===== src/rtl/vga_pkg.sv =====
// Shared VGA pixel-path definitions: RGB332 layout, display modes, screen defaults.
package vga_pkg;
  localparam int R_W     = 3;
  localparam int G_W     = 3;
  localparam int B_W     = 2;
  localparam int COLOR_W = R_W + G_W + B_W;

  localparam int DEF_SCREEN_W = 640;
  localparam int DEF_SCREEN_H = 480;

  // 2'b11 is reserved and behaves as normal
  typedef enum logic [1:0] {
    MODE_NORMAL   = 2'b00,
    MODE_NIGHT    = 2'b01,
    MODE_GAMEOVER = 2'b10
  } mode_e;

  typedef struct packed {
    logic [R_W-1:0] r;
    logic [G_W-1:0] g;
    logic [B_W-1:0] b;
  } rgb332_t;
endpackage


===== src/rtl/layer_compositor_if.sv =====
// Scan/sprite side to compositor bundle; master = scan generator + sprites, slave = compositor.
interface layer_compositor_if import vga_pkg::*; #(
  parameter int NUM_LAYERS = 8
);
  localparam int WIN_W = (NUM_LAYERS > 1) ? $clog2(NUM_LAYERS) : 1;

  logic                            pix_en;
  logic [9:0]                      x;
  logic [9:0]                      y;
  logic                            hsync_in;
  logic                            vsync_in;
  logic [NUM_LAYERS-1:0]           layer_hit;
  logic [COLOR_W*NUM_LAYERS-1:0]   layer_color;
  logic [COLOR_W-1:0]              bg_color;
  logic [1:0]                      mode;
  logic                            clear_collision;
  logic [R_W-1:0]                  vgaRed;
  logic [G_W-1:0]                  vgaGreen;
  logic [B_W-1:0]                  vgaBlue;
  logic                            Hsync;
  logic                            Vsync;
  logic [WIN_W-1:0]                win_layer;
  logic                            collision_pulse;
  logic                            collided;

  modport master (
    output pix_en, x, y, hsync_in, vsync_in, layer_hit, layer_color, bg_color,
           mode, clear_collision,
    input  vgaRed, vgaGreen, vgaBlue, Hsync, Vsync, win_layer, collision_pulse, collided
  );

  modport slave (
    input  pix_en, x, y, hsync_in, vsync_in, layer_hit, layer_color, bg_color,
           mode, clear_collision,
    output vgaRed, vgaGreen, vgaBlue, Hsync, Vsync, win_layer, collision_pulse, collided
  );
endinterface


===== src/rtl/layer_priority_sel.sv =====
// Combinational lowest-index-wins selector over the sprite layers.
module layer_priority_sel import vga_pkg::*; #(
  parameter int NUM_LAYERS = 8,
  parameter int IDX_W      = (NUM_LAYERS > 1) ? $clog2(NUM_LAYERS) : 1
) (
  input  logic [NUM_LAYERS-1:0]              hit,
  input  logic [NUM_LAYERS-1:0][COLOR_W-1:0] color,
  output logic                               valid,
  output logic [IDX_W-1:0]                   idx,
  output logic [COLOR_W-1:0]                 winColor
);
  // Scan high to low so the last (lowest) hit overrides
  always_comb begin
    valid    = 1'b0;
    idx      = '0;
    winColor = '0;
    for (int i = NUM_LAYERS-1; i >= 0; i--) begin
      if (hit[i]) begin
        valid    = 1'b1;
        idx      = IDX_W'(i);
        winColor = color[i];
      end
    end
  end
endmodule


===== src/rtl/layer_compositor.sv =====
// Two-stage sprite compositor: S1 registers scan inputs, S2 resolves priority, blanking
// and display mode; also runs the game-over flash timer and per-frame collision detect.
module layer_compositor import vga_pkg::*; #(
  parameter int NUM_LAYERS   = 8,
  parameter int SCREEN_W     = DEF_SCREEN_W,
  parameter int SCREEN_H     = DEF_SCREEN_H,
  parameter int FLASH_FRAMES = 15,
  parameter logic [NUM_LAYERS-1:0] COLLIDE_MASK = {{(NUM_LAYERS-1){1'b1}}, 1'b0}
) (
  input logic               clk,
  input logic               rst,
  layer_compositor_if.slave bus
);
  localparam int WIN_W = (NUM_LAYERS > 1) ? $clog2(NUM_LAYERS) : 1;
  localparam int CNT_W = (FLASH_FRAMES > 1) ? $clog2(FLASH_FRAMES) : 1;

  logic [NUM_LAYERS-1:0]              s1Hit;
  logic [NUM_LAYERS-1:0][COLOR_W-1:0] s1Color;
  logic [COLOR_W-1:0]                 s1Bg;
  logic                               s1Hs, s1Vs, s1Vis, s1VsPrev;
  logic                               visIn;

  logic                               selValid;
  logic [WIN_W-1:0]                   selIdx;
  logic [COLOR_W-1:0]                 selColor, pixColor, outColor;
  logic                               invert;

  rgb332_t                            rgbQ;
  logic                               hsQ, vsQ;
  logic [WIN_W-1:0]                   winQ;

  logic [CNT_W-1:0]                   flashCnt;
  logic                               flashPhase;
  logic                               frameEnd, collideNow, frameHit, setCollide;
  logic                               pulseQ, collidedQ;

  assign visIn = (bus.x < 10'(SCREEN_W)) && (bus.y < 10'(SCREEN_H));

  // ---- S1: capture scan position and sprite channels
  always_ff @(posedge clk or posedge rst) begin
    if (rst) begin
      s1Hit    <= '0;
      s1Color  <= '0;
      s1Bg     <= '0;
      s1Hs     <= 1'b0;
      s1Vs     <= 1'b0;
      s1Vis    <= 1'b0;
      s1VsPrev <= 1'b0;
    end else if (bus.pix_en) begin
      s1Hit    <= bus.layer_hit;
      s1Color  <= bus.layer_color;
      s1Bg     <= bus.bg_color;
      s1Hs     <= bus.hsync_in;
      s1Vs     <= bus.vsync_in;
      s1Vis    <= visIn;
      s1VsPrev <= s1Vs;
    end
  end

  layer_priority_sel #(.NUM_LAYERS(NUM_LAYERS), .IDX_W(WIN_W)) uSel (
    .hit      (s1Hit),
    .color    (s1Color),
    .valid    (selValid),
    .idx      (selIdx),
    .winColor (selColor)
  );

  // Blanking is applied before the mode transform so inverted modes keep black borders
  always_comb begin
    pixColor = selValid ? selColor : s1Bg;
    invert   = (bus.mode == MODE_NIGHT) || ((bus.mode == MODE_GAMEOVER) && flashPhase);
    outColor = '0;
    if (s1Vis) outColor = invert ? ~pixColor : pixColor;
  end

  // ---- S2: output registers
  always_ff @(posedge clk or posedge rst) begin
    if (rst) begin
      rgbQ <= '0;
      hsQ  <= 1'b1;
      vsQ  <= 1'b1;
      winQ <= '0;
    end else if (bus.pix_en) begin
      rgbQ <= rgb332_t'(outColor);
      hsQ  <= s1Hs;
      vsQ  <= s1Vs;
      winQ <= selIdx;
    end
  end

  // Falling edge of the S1 vsync coincides with the Vsync pin falling
  assign frameEnd   = bus.pix_en && s1VsPrev && !s1Vs;
  assign collideNow = bus.pix_en && s1Vis && s1Hit[0] && |(s1Hit & COLLIDE_MASK);
  assign setCollide = frameEnd && (frameHit || collideNow);

  always_ff @(posedge clk or posedge rst) begin
    if (rst) begin
      flashCnt   <= '0;
      flashPhase <= 1'b0;
    end else if (bus.mode != MODE_GAMEOVER) begin
      flashCnt   <= '0;
      flashPhase <= 1'b0;
    end else if (frameEnd) begin
      if (flashCnt == CNT_W'(FLASH_FRAMES-1)) begin
        flashCnt   <= '0;
        flashPhase <= ~flashPhase;
      end else begin
        flashCnt <= flashCnt + CNT_W'(1);
      end
    end
  end

  always_ff @(posedge clk or posedge rst) begin
    if (rst) begin
      frameHit  <= 1'b0;
      pulseQ    <= 1'b0;
      collidedQ <= 1'b0;
    end else begin
      pulseQ <= setCollide;
      if (frameEnd)        frameHit <= 1'b0;
      else if (collideNow) frameHit <= 1'b1;
      if (setCollide)               collidedQ <= 1'b1;
      else if (bus.clear_collision) collidedQ <= 1'b0;
    end
  end

  assign bus.vgaRed          = rgbQ.r;
  assign bus.vgaGreen        = rgbQ.g;
  assign bus.vgaBlue         = rgbQ.b;
  assign bus.Hsync           = hsQ;
  assign bus.Vsync           = vsQ;
  assign bus.win_layer       = winQ;
  assign bus.collision_pulse = pulseQ;
  assign bus.collided        = collidedQ;
endmodule


===== src/flat_wrapper.sv =====
// flat-port wrapper written by rule: the top's interface ports become plain ports
module layer_compositor_flat import vga_pkg::*;
#(
  parameter int NUM_LAYERS   = 8,
  parameter int SCREEN_W     = DEF_SCREEN_W,
  parameter int SCREEN_H     = DEF_SCREEN_H,
  parameter int FLASH_FRAMES = 15,
  parameter logic [NUM_LAYERS-1:0] COLLIDE_MASK = {{(NUM_LAYERS-1){1'b1}}, 1'b0}
)
  (clk, rst, bus_pix_en, bus_x, bus_y, bus_hsync_in, bus_vsync_in, bus_layer_hit, bus_layer_color, bus_bg_color, bus_mode, bus_clear_collision, bus_vgaRed, bus_vgaGreen, bus_vgaBlue, bus_Hsync, bus_Vsync, bus_win_layer, bus_collision_pulse, bus_collided);
  layer_compositor_if #(.NUM_LAYERS(NUM_LAYERS)) bus_i ();
  input logic clk;
  input logic rst;
  input wire logic [$bits(bus_i.pix_en)-1:0] bus_pix_en;
  input wire logic [$bits(bus_i.x)-1:0] bus_x;
  input wire logic [$bits(bus_i.y)-1:0] bus_y;
  input wire logic [$bits(bus_i.hsync_in)-1:0] bus_hsync_in;
  input wire logic [$bits(bus_i.vsync_in)-1:0] bus_vsync_in;
  input wire logic [$bits(bus_i.layer_hit)-1:0] bus_layer_hit;
  input wire logic [$bits(bus_i.layer_color)-1:0] bus_layer_color;
  input wire logic [$bits(bus_i.bg_color)-1:0] bus_bg_color;
  input wire logic [$bits(bus_i.mode)-1:0] bus_mode;
  input wire logic [$bits(bus_i.clear_collision)-1:0] bus_clear_collision;
  output wire logic [$bits(bus_i.vgaRed)-1:0] bus_vgaRed;
  output wire logic [$bits(bus_i.vgaGreen)-1:0] bus_vgaGreen;
  output wire logic [$bits(bus_i.vgaBlue)-1:0] bus_vgaBlue;
  output wire logic [$bits(bus_i.Hsync)-1:0] bus_Hsync;
  output wire logic [$bits(bus_i.Vsync)-1:0] bus_Vsync;
  output wire logic [$bits(bus_i.win_layer)-1:0] bus_win_layer;
  output wire logic [$bits(bus_i.collision_pulse)-1:0] bus_collision_pulse;
  output wire logic [$bits(bus_i.collided)-1:0] bus_collided;
  assign bus_i.pix_en = bus_pix_en;
  assign bus_i.x = bus_x;
  assign bus_i.y = bus_y;
  assign bus_i.hsync_in = bus_hsync_in;
  assign bus_i.vsync_in = bus_vsync_in;
  assign bus_i.layer_hit = bus_layer_hit;
  assign bus_i.layer_color = bus_layer_color;
  assign bus_i.bg_color = bus_bg_color;
  assign bus_i.mode = bus_mode;
  assign bus_i.clear_collision = bus_clear_collision;
  assign bus_vgaRed = bus_i.vgaRed;
  assign bus_vgaGreen = bus_i.vgaGreen;
  assign bus_vgaBlue = bus_i.vgaBlue;
  assign bus_Hsync = bus_i.Hsync;
  assign bus_Vsync = bus_i.Vsync;
  assign bus_win_layer = bus_i.win_layer;
  assign bus_collision_pulse = bus_i.collision_pulse;
  assign bus_collided = bus_i.collided;
  layer_compositor #(.NUM_LAYERS(NUM_LAYERS), .SCREEN_W(SCREEN_W), .SCREEN_H(SCREEN_H), .FLASH_FRAMES(FLASH_FRAMES), .COLLIDE_MASK(COLLIDE_MASK)) u_core (.clk(clk), .rst(rst), .bus(bus_i));
endmodule

===== config.mk =====
export PLATFORM = ihp-sg13g2
export DESIGN_NAME = layer_compositor_flat
export DESIGN_NICKNAME = d
export VERILOG_FILES = /design/src/rtl/vga_pkg.sv /design/src/rtl/layer_compositor_if.sv /design/src/rtl/layer_priority_sel.sv /design/src/rtl/layer_compositor.sv /design/src/flat_wrapper.sv
export SDC_FILE = /design/constraint.sdc
export NUM_CORES = 1
export LEC_CHECK = 0
export BUFFER_PORTS_ARGS = -buffer_cell sg13g2_buf_4
export CORE_AREA = 18 18 153 156
export DETAILED_ROUTE_END_ITERATION = 10
export DIE_AREA = 0 0 171 174
export GPL_ROUTABILITY_DRIVEN = 0
export HOLD_SLACK_MARGIN = 0.02
export PLACE_DENSITY = 0.84
export SLEW_MARGIN = 30
export SYNTH_ARGS = -nofsm -noshare
export SYNTH_HDL_FRONTEND = slang
export SYNTH_HIERARCHICAL = 1
export SYNTH_SLANG_ARGS = --single-unit
export TNS_END_PERCENT = 30

===== constraint.sdc =====
create_clock -name clk -period 5.3 [get_ports clk]
set_input_delay 0.53 -clock clk [delete_from_list [all_inputs] [get_ports clk]]
set_output_delay 0.53 -clock clk [all_outputs]
set_load 0.02 [all_outputs]

==> Yosys cells after proc, flatten, opt, wreduce, memory -nomap -nowiden <==
Cells that the tools add are included.
{ "classes": {"add_sub_neg": 1, "magnitude_cmp": 2, "n_eq_ne": 4, "muxes": 37, "n_bitwise": 2, "reduce_logical": 17} }
{ "op_table": {"columns": ["cell", "count"], "rows": [
  ["two-way mux 8 bit", 11],
  ["two-way mux 3 bit", 8],
  ["two-way mux 1 bit", 15],
  ["two-way mux 4 bit", 3],
  ["less-than comparator 10 bit (second input constant)", 1],
  ["less-than comparator 10 x 9 -> 1 bit (second input constant)", 1],
  ["logical AND 1 bit", 8],
  ["inverter 8 bit", 1],
  ["nonzero test 2 bit", 4],
  ["OR reduction 7 bit", 1],
  ["adder 4 x 1 -> 4 bit (second input constant)", 1],
  ["== test 4 bit (second input constant)", 1],
  ["== test 2 x 1 -> 1 bit (second input constant)", 1],
  ["== test 2 bit (second input constant)", 1],
  ["logical OR 1 bit", 2],
  ["inequality test 2 bit (second input constant)", 1],
  ["AND reduction 2 bit", 1],
  ["zero test 1 bit", 1],
  ["inverter 1 bit", 1]
]} }
{ "totals": {"ff_bits": 105, "in_bits": 108, "wordCells": 88} }

==> Logic depth before layout (Yosys ltp) <==
Gate-level depths: netlist of the first run.
{ "logic_depth": {"depth_word": 12, "depth_mapped": 10, "depth_no_buf": 7} }

==> Cells and area by module <==
The synthesis of the first run kept the hierarchy.
{ "by_module_without_submodules": {"columns": ["module", "n_inst", "cells_per_inst", "area_each_um2", "seq_area_each_um2"], "rows": [
  ["layer_compositor", 1, 324, 8157.5, 5143.8],
  ["layer_priority_sel", 1, 99, 1045.1, 0.0]
]} }

==> Worst setup path before layout of the first run <==
OpenSTA, ideal clock, no wires.
{ "synth_timing": {"path_type": "flip-flop to flip-flop", "start": "register u_core.s1Hit[0]", "end": "register u_core.rgbQ, in the netlist u_core/bus.vgaBlue[0]", "setup_ps": 116, "t_arrival_ps": 1158, "required_time_ps": 5184, "slack_ps": 4026, "stages_incl_launch_ff": 11, "path_buffers": 4, "synth_period_minus_slack_ps": 1274, "path_cell_list": "dfrbpq_1 > buf_8 > or3_1 > buf_4 > nor2_1 > nand2_1 > buf_8 > buf_2 > or2_1 > a221oi_1 > or3_1"} }
{ "synth_via": {"elab_chain_len": 5} }
{ "synth_lines": {"columns": ["item", "line", "rtl"], "rows": [
  ["from (decl)", "layer_compositor.sv:17", "logic [NUM_LAYERS-1:0] s1Hit;"],
  ["from (signal assigned)", "layer_compositor.sv:50", "s1Hit <= bus.layer_hit;"],
  ["two-way mux 1 bit (*)", "layer_priority_sel.sv:18", "if (hit[i]) begin"],
  ["named net u_core.selValid", "layer_compositor.sv:23", "logic selValid;"],
  ["two-way mux 8 bit (*)", "layer_compositor.sv:70", "pixColor = selValid ? selColor : s1Bg;"],
  ["inverter 8 bit", "layer_compositor.sv:73", "if (s1Vis) outColor = invert ? ~pixColor : pixColor;"],
  ["two-way mux 8 bit (*) (2 in series)", "layer_compositor.sv:73", null],
  ["to (signal assigned)", "layer_compositor.sv:84", "rgbQ <= rgb332_t'(outColor);"],
  ["to (decl)", "layer_compositor.sv:28", "rgb332_t rgbQ;"]
]} }
Mark *: on every way through the listed nets, which the timed path passes. The rest lies on a longest branch.
A chain may end at the register's enable or synchronous reset.

==> results of run 1 <==
-- power by group through the flow --
stage	logic, mW	registers, mW	clock network [mW]
after global routing	0.244	1.19	0.457
after CTS	0.225	1.18	0.426
after detailed placement	0.224	1.19	0
final	0.223	1.18	0.418
after global placement	0.216	1.19	0
after floorplan	0.132	1.19	0
-- worst max path at each step --
stage                     slack (ns)  cells after the start          endpoint
after floorplan                 2.76                      1  u_core/bus.Hsync
after global placement          3.14                      8    u_core/s1Bg[4]
after detailed placement        3.07                      8    u_core/s1Bg[4]
after CTS                       3.42                      8    u_core/s1Bg[4]
after global routing            3.34                      8    u_core/s1Bg[5]
final                           3.43                      8    u_core/s1Bg[4]
-- placed cells by master (no fill, tap or decap) --
master,instances
nor3_1,13
dfrbpq_1,105
or4_1,2
mux2_1,95
nor2_1,14
or2_1,9
nor2b_2,2
or3_1,18
inv_1,19
nand2b_2,2
a21oi_1,9
nor4_1,10
buf_4,111
nand3_1,2
and2_1,10
a221oi_1,24
o21ai_1,16
nand2_1,6
and4_1,8
nand4_1,2
nand2b_1,20
nor2b_1,10
buf_1,51
nand3b_1,3
a21o_1,3
buf_8,16
-- worst max-delay path, delay by kind of cell --
kind | cells | cell delay, ns
buffers and inverters | 8 | 1.50
-- metrics by stage --
step	util, %	instances	setup slack (ns)	total power, mW
floorplan	-	423	2.76	1.32
global placement	59.2	556	3.14	1.40
detailed placement	59.2	556	3.07	1.41
CTS	61.6	580	3.42	1.83
global route	61.6	580	3.34	1.89
finish	61.6	580	3.43	1.82
-- flip-flops by register name, indices dropped and copies added (netlist names), 2 cells and up --
name and cells:
u_core/s1Color 64, u_core/s1Bg 8, u_core/s1Hit 8, u_core/flashCnt 4, u_core/bus.vgaGreen 3, u_core/bus.vgaRed 3, u_core/bus.win_layer 3, u_core/bus.vgaBlue 2
-- metal layers --
layer   vias up  global-route usage [%]
Metal1     1932                       -
Metal2     1715                    21.4
Metal3       89                    12.4
Metal4        0                       0
Metal5        -                       0
-- cells by family (layout without fill, tap and decap cells) --
group / Yosys count / count (layout)
simple gates: 131 / 131
flops: 105 / 105
mux: 95 / 95
buf+inv: 40 / 197
compound gates: 52 / 52
-- final cells by class --
type,count,area (µm²)
clock buffers,17,392
repair buffers,161,1970
multi-input cells,278,3660
fillers,893,7020
flip-flops and latches,105,5140
clock inverters,7,38.1
inverters,12,65.3
==> impl_metrics.csv, run 1 <==
group,metric,value,unit
synth,synth_seq_area_share,55.9,%
setup_path,crit-reg2reg-launch,"u_core/s1Hit[4]",
synth,post-synth-top-area-cell,"dfrbpq_1",
clock_network,clkTransAtPathRegs,0.04,ns
power,power_frac_seq,64.8,%
setup_path,setup.worst_path.class,"primary input to async pin",
clock_network,cts_tree,"built",
sta,drv_fanout,1,
setup_path,reg2reg_slack,3.69,ns
floorplanning,core,18300,µm²
routing,routedWlPerCell,30.9,µm
synth,synth_most_common_cell,"dfrbpq_1",
synth,yosys.area_share.xor_xnor,0,%
final_layout,finalNetCount,683,
final_layout,diodes,0,
min_path,worstHoldStart,"u_core/s1Hs",
synth,synth_area,9200,µm²
routing,drt_iter0_drc,227,
place,dp_hpwl,14600,µm
clock_network,cts-root-buf,"buf_4",
floorplanning,initial_utilization,50.3,%
global_route,grt_max_degree,17,
sta,slew_headroom,87.1,%
synth,synth_top_area_share,55.9,%
sta,skew,0.00760,ns
setup_path,slowest_delay,0.26,ns
power,ir_drop,2.03,mV
setup_path,critPathLaunch,"rst",
sta,period_share,35.4,%
routing,drt-total-wl,17900,µm
place,placed_cell_area,10800,µm²
routing,viasPerCell,6.44,
floorplanning,tap_cells,0,
final_layout,drive_above_1_share,22.6,%
routing,drc,0,
synth,synthMuxAreaShare,18.7,%
power,cellPowerDensity,162,nW/µm²
sta,finalSetupTns,0,ns
setup_path,crit_required,5.46,ns
routing,antenna_left,0,
synth,synthFlopType,"dfrbpq_1",
final_layout,design_area,11300,µm²
floorplanning,die-area,29800,µm²
sta,hold-worst-slack,0.285,ns
power,clkPwrFrac,23.0,%
global_route,grt_pass1_wl,27700,µm
floorplanning,fp.dieW,171,µm
final_layout,area_growth,22.4,%
clock_network,cts_max_path_buffers,2,
synth,synth_compound_area_share,6.66,%
global_route,grt_pass1_vias,4028,
routing,vias,3736,
sta,final.min_clock_period,1.87,ns
sta,tightest_slew,0.323,ns
routing,wl_metal3,7530,µm
min_path,hp-class,"flip-flop to flip-flop",
sta,setup_viol,0,
clock_network,cts_htree_levels,4,
synth,synthesis.nets,531,
place,io_buffers,110,
clock_network,ctsHoldBuffers,0,
setup_path,crit_slowest_cell,"buf_1",
setup_path,crit_arrival,2.03,ns
setup_path,crit_chain,"buf_4 -> inv_1 -> buf_1 -> buf_1 -> buf_1 -> buf_1 -> buf_1 -> buf_1",
power,pwr-share-comb,12.3,%
sta,hold_viol_final,0,
synth,synthTopCellsByCount,"105 x dfrbpq_1, 95 x mux2_1, 24 x a221oi_1",
power,netSwitchingFraction,17.2,%
routing,metal4_wirelength,723,µm
synth,syn_inst,423,
setup_path,critPathMaxFanout,8,
sta,fmax,534,MHz
power,switching_power,0.313,mW
power,power.internal,1.51,mW
synth,synth_comb_area_leader,"multiplexers",
synth,synth-warning-count,5,
synth,yosys_register_bits,105,
global_route,track_usage,8.25,%
min_path,whs_endpoint,"u_core/bus.Hsync",
power,p_leak,525,nW
synth,yosys-top-cells-area,"dfrbpq_1 56%, mux2_1 19%, a221oi_1 3.8%",
sta,rsz0062_at_grt,"no",
min_path,whs_path_depth,1,
floorplanning,boundaryPins,123,
setup_path,worstSetupStartpointType,"primary input",
clock_network,cts_setup_buffers,0,
routing,routed.top_layer,"Metal4",
clock_network,cts_buffers,17,
setup_path,rr_worst_depth,8,
floorplanning,die_h,174,µm
routing,wl_metal2,9680,µm
floorplanning,rows,36,
synth,avgSynthCellArea,21.8,µm²
synth,synth_cell_types,27,
clock_network,insertion_delay,0.34,ns
sta,drv_slew,0,
run,max_cap_violations,0,
clock_network,post_cts_resized,0,
outcome,violations,"fanout limit",
setup_path,worstReg2RegEnd,"u_core/bus.vgaBlue[1]",
setup_path,crit_top_cell,"buf_1",
routing,drt-pass1-iter-count,4,
setup_path,critPathCaptureType,"async pin",
clock_network,cts.sinks,105,
global_route,grt-ovfl-total,0,
global_route,antenna_found_initial,0,
synth,yosys.area_share.simple,14.4,%
outcome,status,"finished, violations left",
Note: power is estimated with default switching activity, not from simulation.
==> run 2: changes to the inputs <==
--- a/config.mk
+++ b/config.mk
@@ -5,10 +5,11 @@
 export SDC_FILE = /design/constraint.sdc
 export NUM_CORES = 1
 export LEC_CHECK = 0
+export ABC_AREA = 1
 export BUFFER_PORTS_ARGS = -buffer_cell sg13g2_buf_4
-export CORE_AREA = 18 18 153 156
+export CORE_AREA = 18 18 154 157
 export DETAILED_ROUTE_END_ITERATION = 10
-export DIE_AREA = 0 0 171 174
+export DIE_AREA = 0 0 172 175
 export GPL_ROUTABILITY_DRIVEN = 0
 export HOLD_SLACK_MARGIN = 0.02
 export PLACE_DENSITY = 0.84
==> constraint.sdc (replaced) <==
create_clock -name clk -period 1.9 [get_ports clk]
set_input_delay 0.19 -clock clk [delete_from_list [all_inputs] [get_ports clk]]
set_output_delay 0.19 -clock clk [all_outputs]
set_load 0.02 [all_outputs]
==> impl_metrics.csv, run 2 <==
group,metric,value,unit
sta,tightest_slew,0.366,ns
synth,synth_top_area_share,55.1,%
setup_path,critPathCaptureType,"flip-flop",
routing,drt-total-wl,19400,µm
synth,synth_cell_types,31,
clock_network,clkTransAtPathRegs,0.04,ns
floorplanning,core,18400,µm²
setup_path,slowest_delay,0.36,ns
synth,yosys_register_bits,105,
global_route,grt-ovfl-total,0,
routing,vias,4217,
routing,wl_metal3,7300,µm
routing,drc,0,
final_layout,largest_reg_flops,64,
floorplanning,die_h,175,µm
routing,drt-pass1-iter-count,4,
sta,rsz0062_at_grt,"no",
synth,synthesis.nets,609,
clock_network,insertion_delay,0.33,ns
setup_path,crit_buf_inv,1,
power,cellPowerDensity,421,nW/µm²
run,max_cap_violations,0,
setup_path,crit_slowest_cell,"nand4_1",
sta,setup_viol,0,
final_layout,drive_above_1_share,21.0,%
power,pwr-share-comb,14.2,%
routing,wl_metal2,11200,µm
global_route,grt_max_degree,17,
final_layout,area_growth,32.8,%
sta,period_share,78.0,%
power,ir_drop,9.93,mV
clock_network,cts_setup_buffers,0,
routing,drt_iter0_drc,254,
setup_path,critPathMaxFanout,8,
clock_network,cts_max_path_buffers,2,
sta,hold_viol_final,0,
clock_network,cts_htree_levels,4,
outcome,violations,"fanout limit",
setup_path,setup.worst_path.class,"flip-flop to flip-flop",
sta,final.min_clock_period,1.48,ns
synth,synth_seq_area_share,55.1,%
sta,drv_slew,0,
synth,syn_inst,501,
global_route,track_usage,8.13,%
floorplanning,die-area,30100,µm²
synth,synthTopCellsByCount,"126 x nand2_1, 105 x dfrbpq_1, 73 x mux2_1",
synth,post-synth-top-area-cell,"dfrbpq_1",
global_route,grt_pass1_wl,27600,µm
sta,finalSetupTns,0,ns
sta,skew,0.00457,ns
synth,synth_area,9340,µm²
place,io_buffers,110,
clock_network,cts_buffers,17,
sta,slew_headroom,85.4,%
clock_network,cts-root-buf,"buf_4",
floorplanning,fp.dieW,172,µm
power,p_leak,492,nW
power,power,5.22,mW
final_layout,finalNetCount,832,
setup_path,crit_arrival,1.70,ns
synth,avgSynthCellArea,18.6,µm²
floorplanning,initial_utilization,50.7,%
floorplanning,rows,36,
routing,metal4_wirelength,821,µm
clock_network,cts.sinks,105,
setup_path,cp_top_family,"simple AND/OR/NAND/NOR gates",
final_layout,regMostFlops,"u_core/s1Color",
setup_path,worstSetupStartpointType,"flip-flop",
setup_path,crit_required,2.12,ns
power,power_frac_seq,63.4,%
setup_path,crit_chain,"nor4_2 -> nand4_1 -> buf_1 -> nor2_1 -> a21oi_1 -> xnor2_1 -> nand2_1 -> nand2_1",
floorplanning,boundaryPins,123,
routing,routedWlPerCell,26.6,µm
sta,fmax,674,MHz
min_path,hp-class,"primary input to flip-flop",
global_route,grt_pass1_vias,4072,
synth,synth_most_common_cell,"nand2_1",
power,clkPwrFrac,22.4,%
synth,synthFlopType,"dfrbpq_1",
clock_network,cts_tree,"built",
routing,antenna_left,0,
global_route,antenna_found_initial,0,
power,power.internal,4.27,mW
routing,viasPerCell,5.78,
synth,yosys-top-cells-area,"dfrbpq_1 55%, mux2_1 14%, nand2_1 9.8%",
synth,synth-warning-count,5,
place,placed_cell_area,10900,µm²
final_layout,final_cell_mix,"126 x nand2_1, 111 x buf_4, 105 x dfrbpq_1",
final_layout,layout_commonest_cell,"nand2_1",
power,switching_power,0.949,mW
place,dp_hpwl,14400,µm
setup_path,crit_top_cell,"nand2_1",
sta,drv_fanout,1,
final_layout,diodes,0,
power,netSwitchingFraction,18.2,%
final_layout,design_area,12400,µm²
floorplanning,tap_cells,0,
sta,hold-worst-slack,0.0520,ns
outcome,status,"finished, violations left",
final_layout,reg_top3,"u_core/s1Color (64), u_core/s1Bg (8), u_core/s1Hit (8)",
## run 2: changes by cell type in the layout (fill, tap and decap cells not counted), moves of 16 or more
| cell | change |
|---|---|
| nand2_1 | +120 |
| dlygate4sd3_1 | +64 |
| inv_1 | +29 |
| mux2_1 | -22 |
| a21oi_1 | +20 |
| or3_1 | -17 |
| a221oi_1 | -16 |
## run 2: kinds of logic after synthesis
logic type / Yosys count / synth area share, %
simple gates: 186 / 15.8
buf+inv: 70 / 7.23
compound gates: 62 / 6.96
mux: 73 / 14.2
flops: 105 / 55.1
xor+xnor: 5 / 0.777
## run 2: worst paths after layout
path,start,to,slack (ns),cells after the start
max,u_core/s1Hit[6],u_core/bus.vgaGreen[0],0.42,8
min,bus_layer_color[46],u_core/s1Color[46],0.05,2
max reg2reg,u_core/s1Hit[6],u_core/bus.vgaGreen[0],0.42,8
min reg2reg,u_core/s1Hs,u_core/bus.Hsync,0.29,1
max in group asynchronous,rst,u_core/s1Bg[0],1.14,5
min in group asynchronous,rst,u_core/s1Color[42],0.28,3
## run 2: worst register-to-register path, stage by stage, from the launching register on
cell and delay, ns:
dfrbpq_1 0.24, nor4_2 0.19, nand4_1 0.36, buf_1 0.22, nor2_1 0.09, a21oi_1 0.05
xnor2_1 0.12, nand2_1 0.07, nand2_1 0.03
## run 2: power by group through the flow
stage	clock, mW	sequential (mW)	combinational [mW]
after floorplan	0	3.32	0.418
after global placement	0	3.33	0.619
after detailed placement	0	3.34	0.643
after CTS	1.19	3.31	0.664
after global routing	1.28	3.33	0.803
final	1.17	3.31	0.739
## run 2: what timing repair did
item / in CTS / in global routing
endpoints found under the hold margin: 13 / 51
hold buffers: 13 / 51
gates resized for setup: 0 / 0
## run 2: layout make-up
class	instances	area (µm²)
Fill cell	800	6020
Sequential cell	105	5140
Multi-Input combinational cell	326	3520
Timing Repair Buffer	228	3040
Clock buffer	17	392
Inverter	46	263
Clock inverter	7	38.1
## run 2: through the flow
step / util (%) / std cells / setup WS [ns]
floorplan: - / 501 / 0.553
global placement: 59.3 / 641 / 0.451
detailed placement: 59.3 / 641 / 0.415
CTS: 62.8 / 678 / 0.405
global route: 67.3 / 729 / 0.264
finish: 67.3 / 729 / 0.417
## run 2: routing by layer
layer	share of wire (%)	track usage, %	vias up
Metal2	58	22.0	1912
Metal5	0	0	-
Metal3	38	11.5	124
Metal1	-	-	2181
Metal4	4.2	0.0884	0
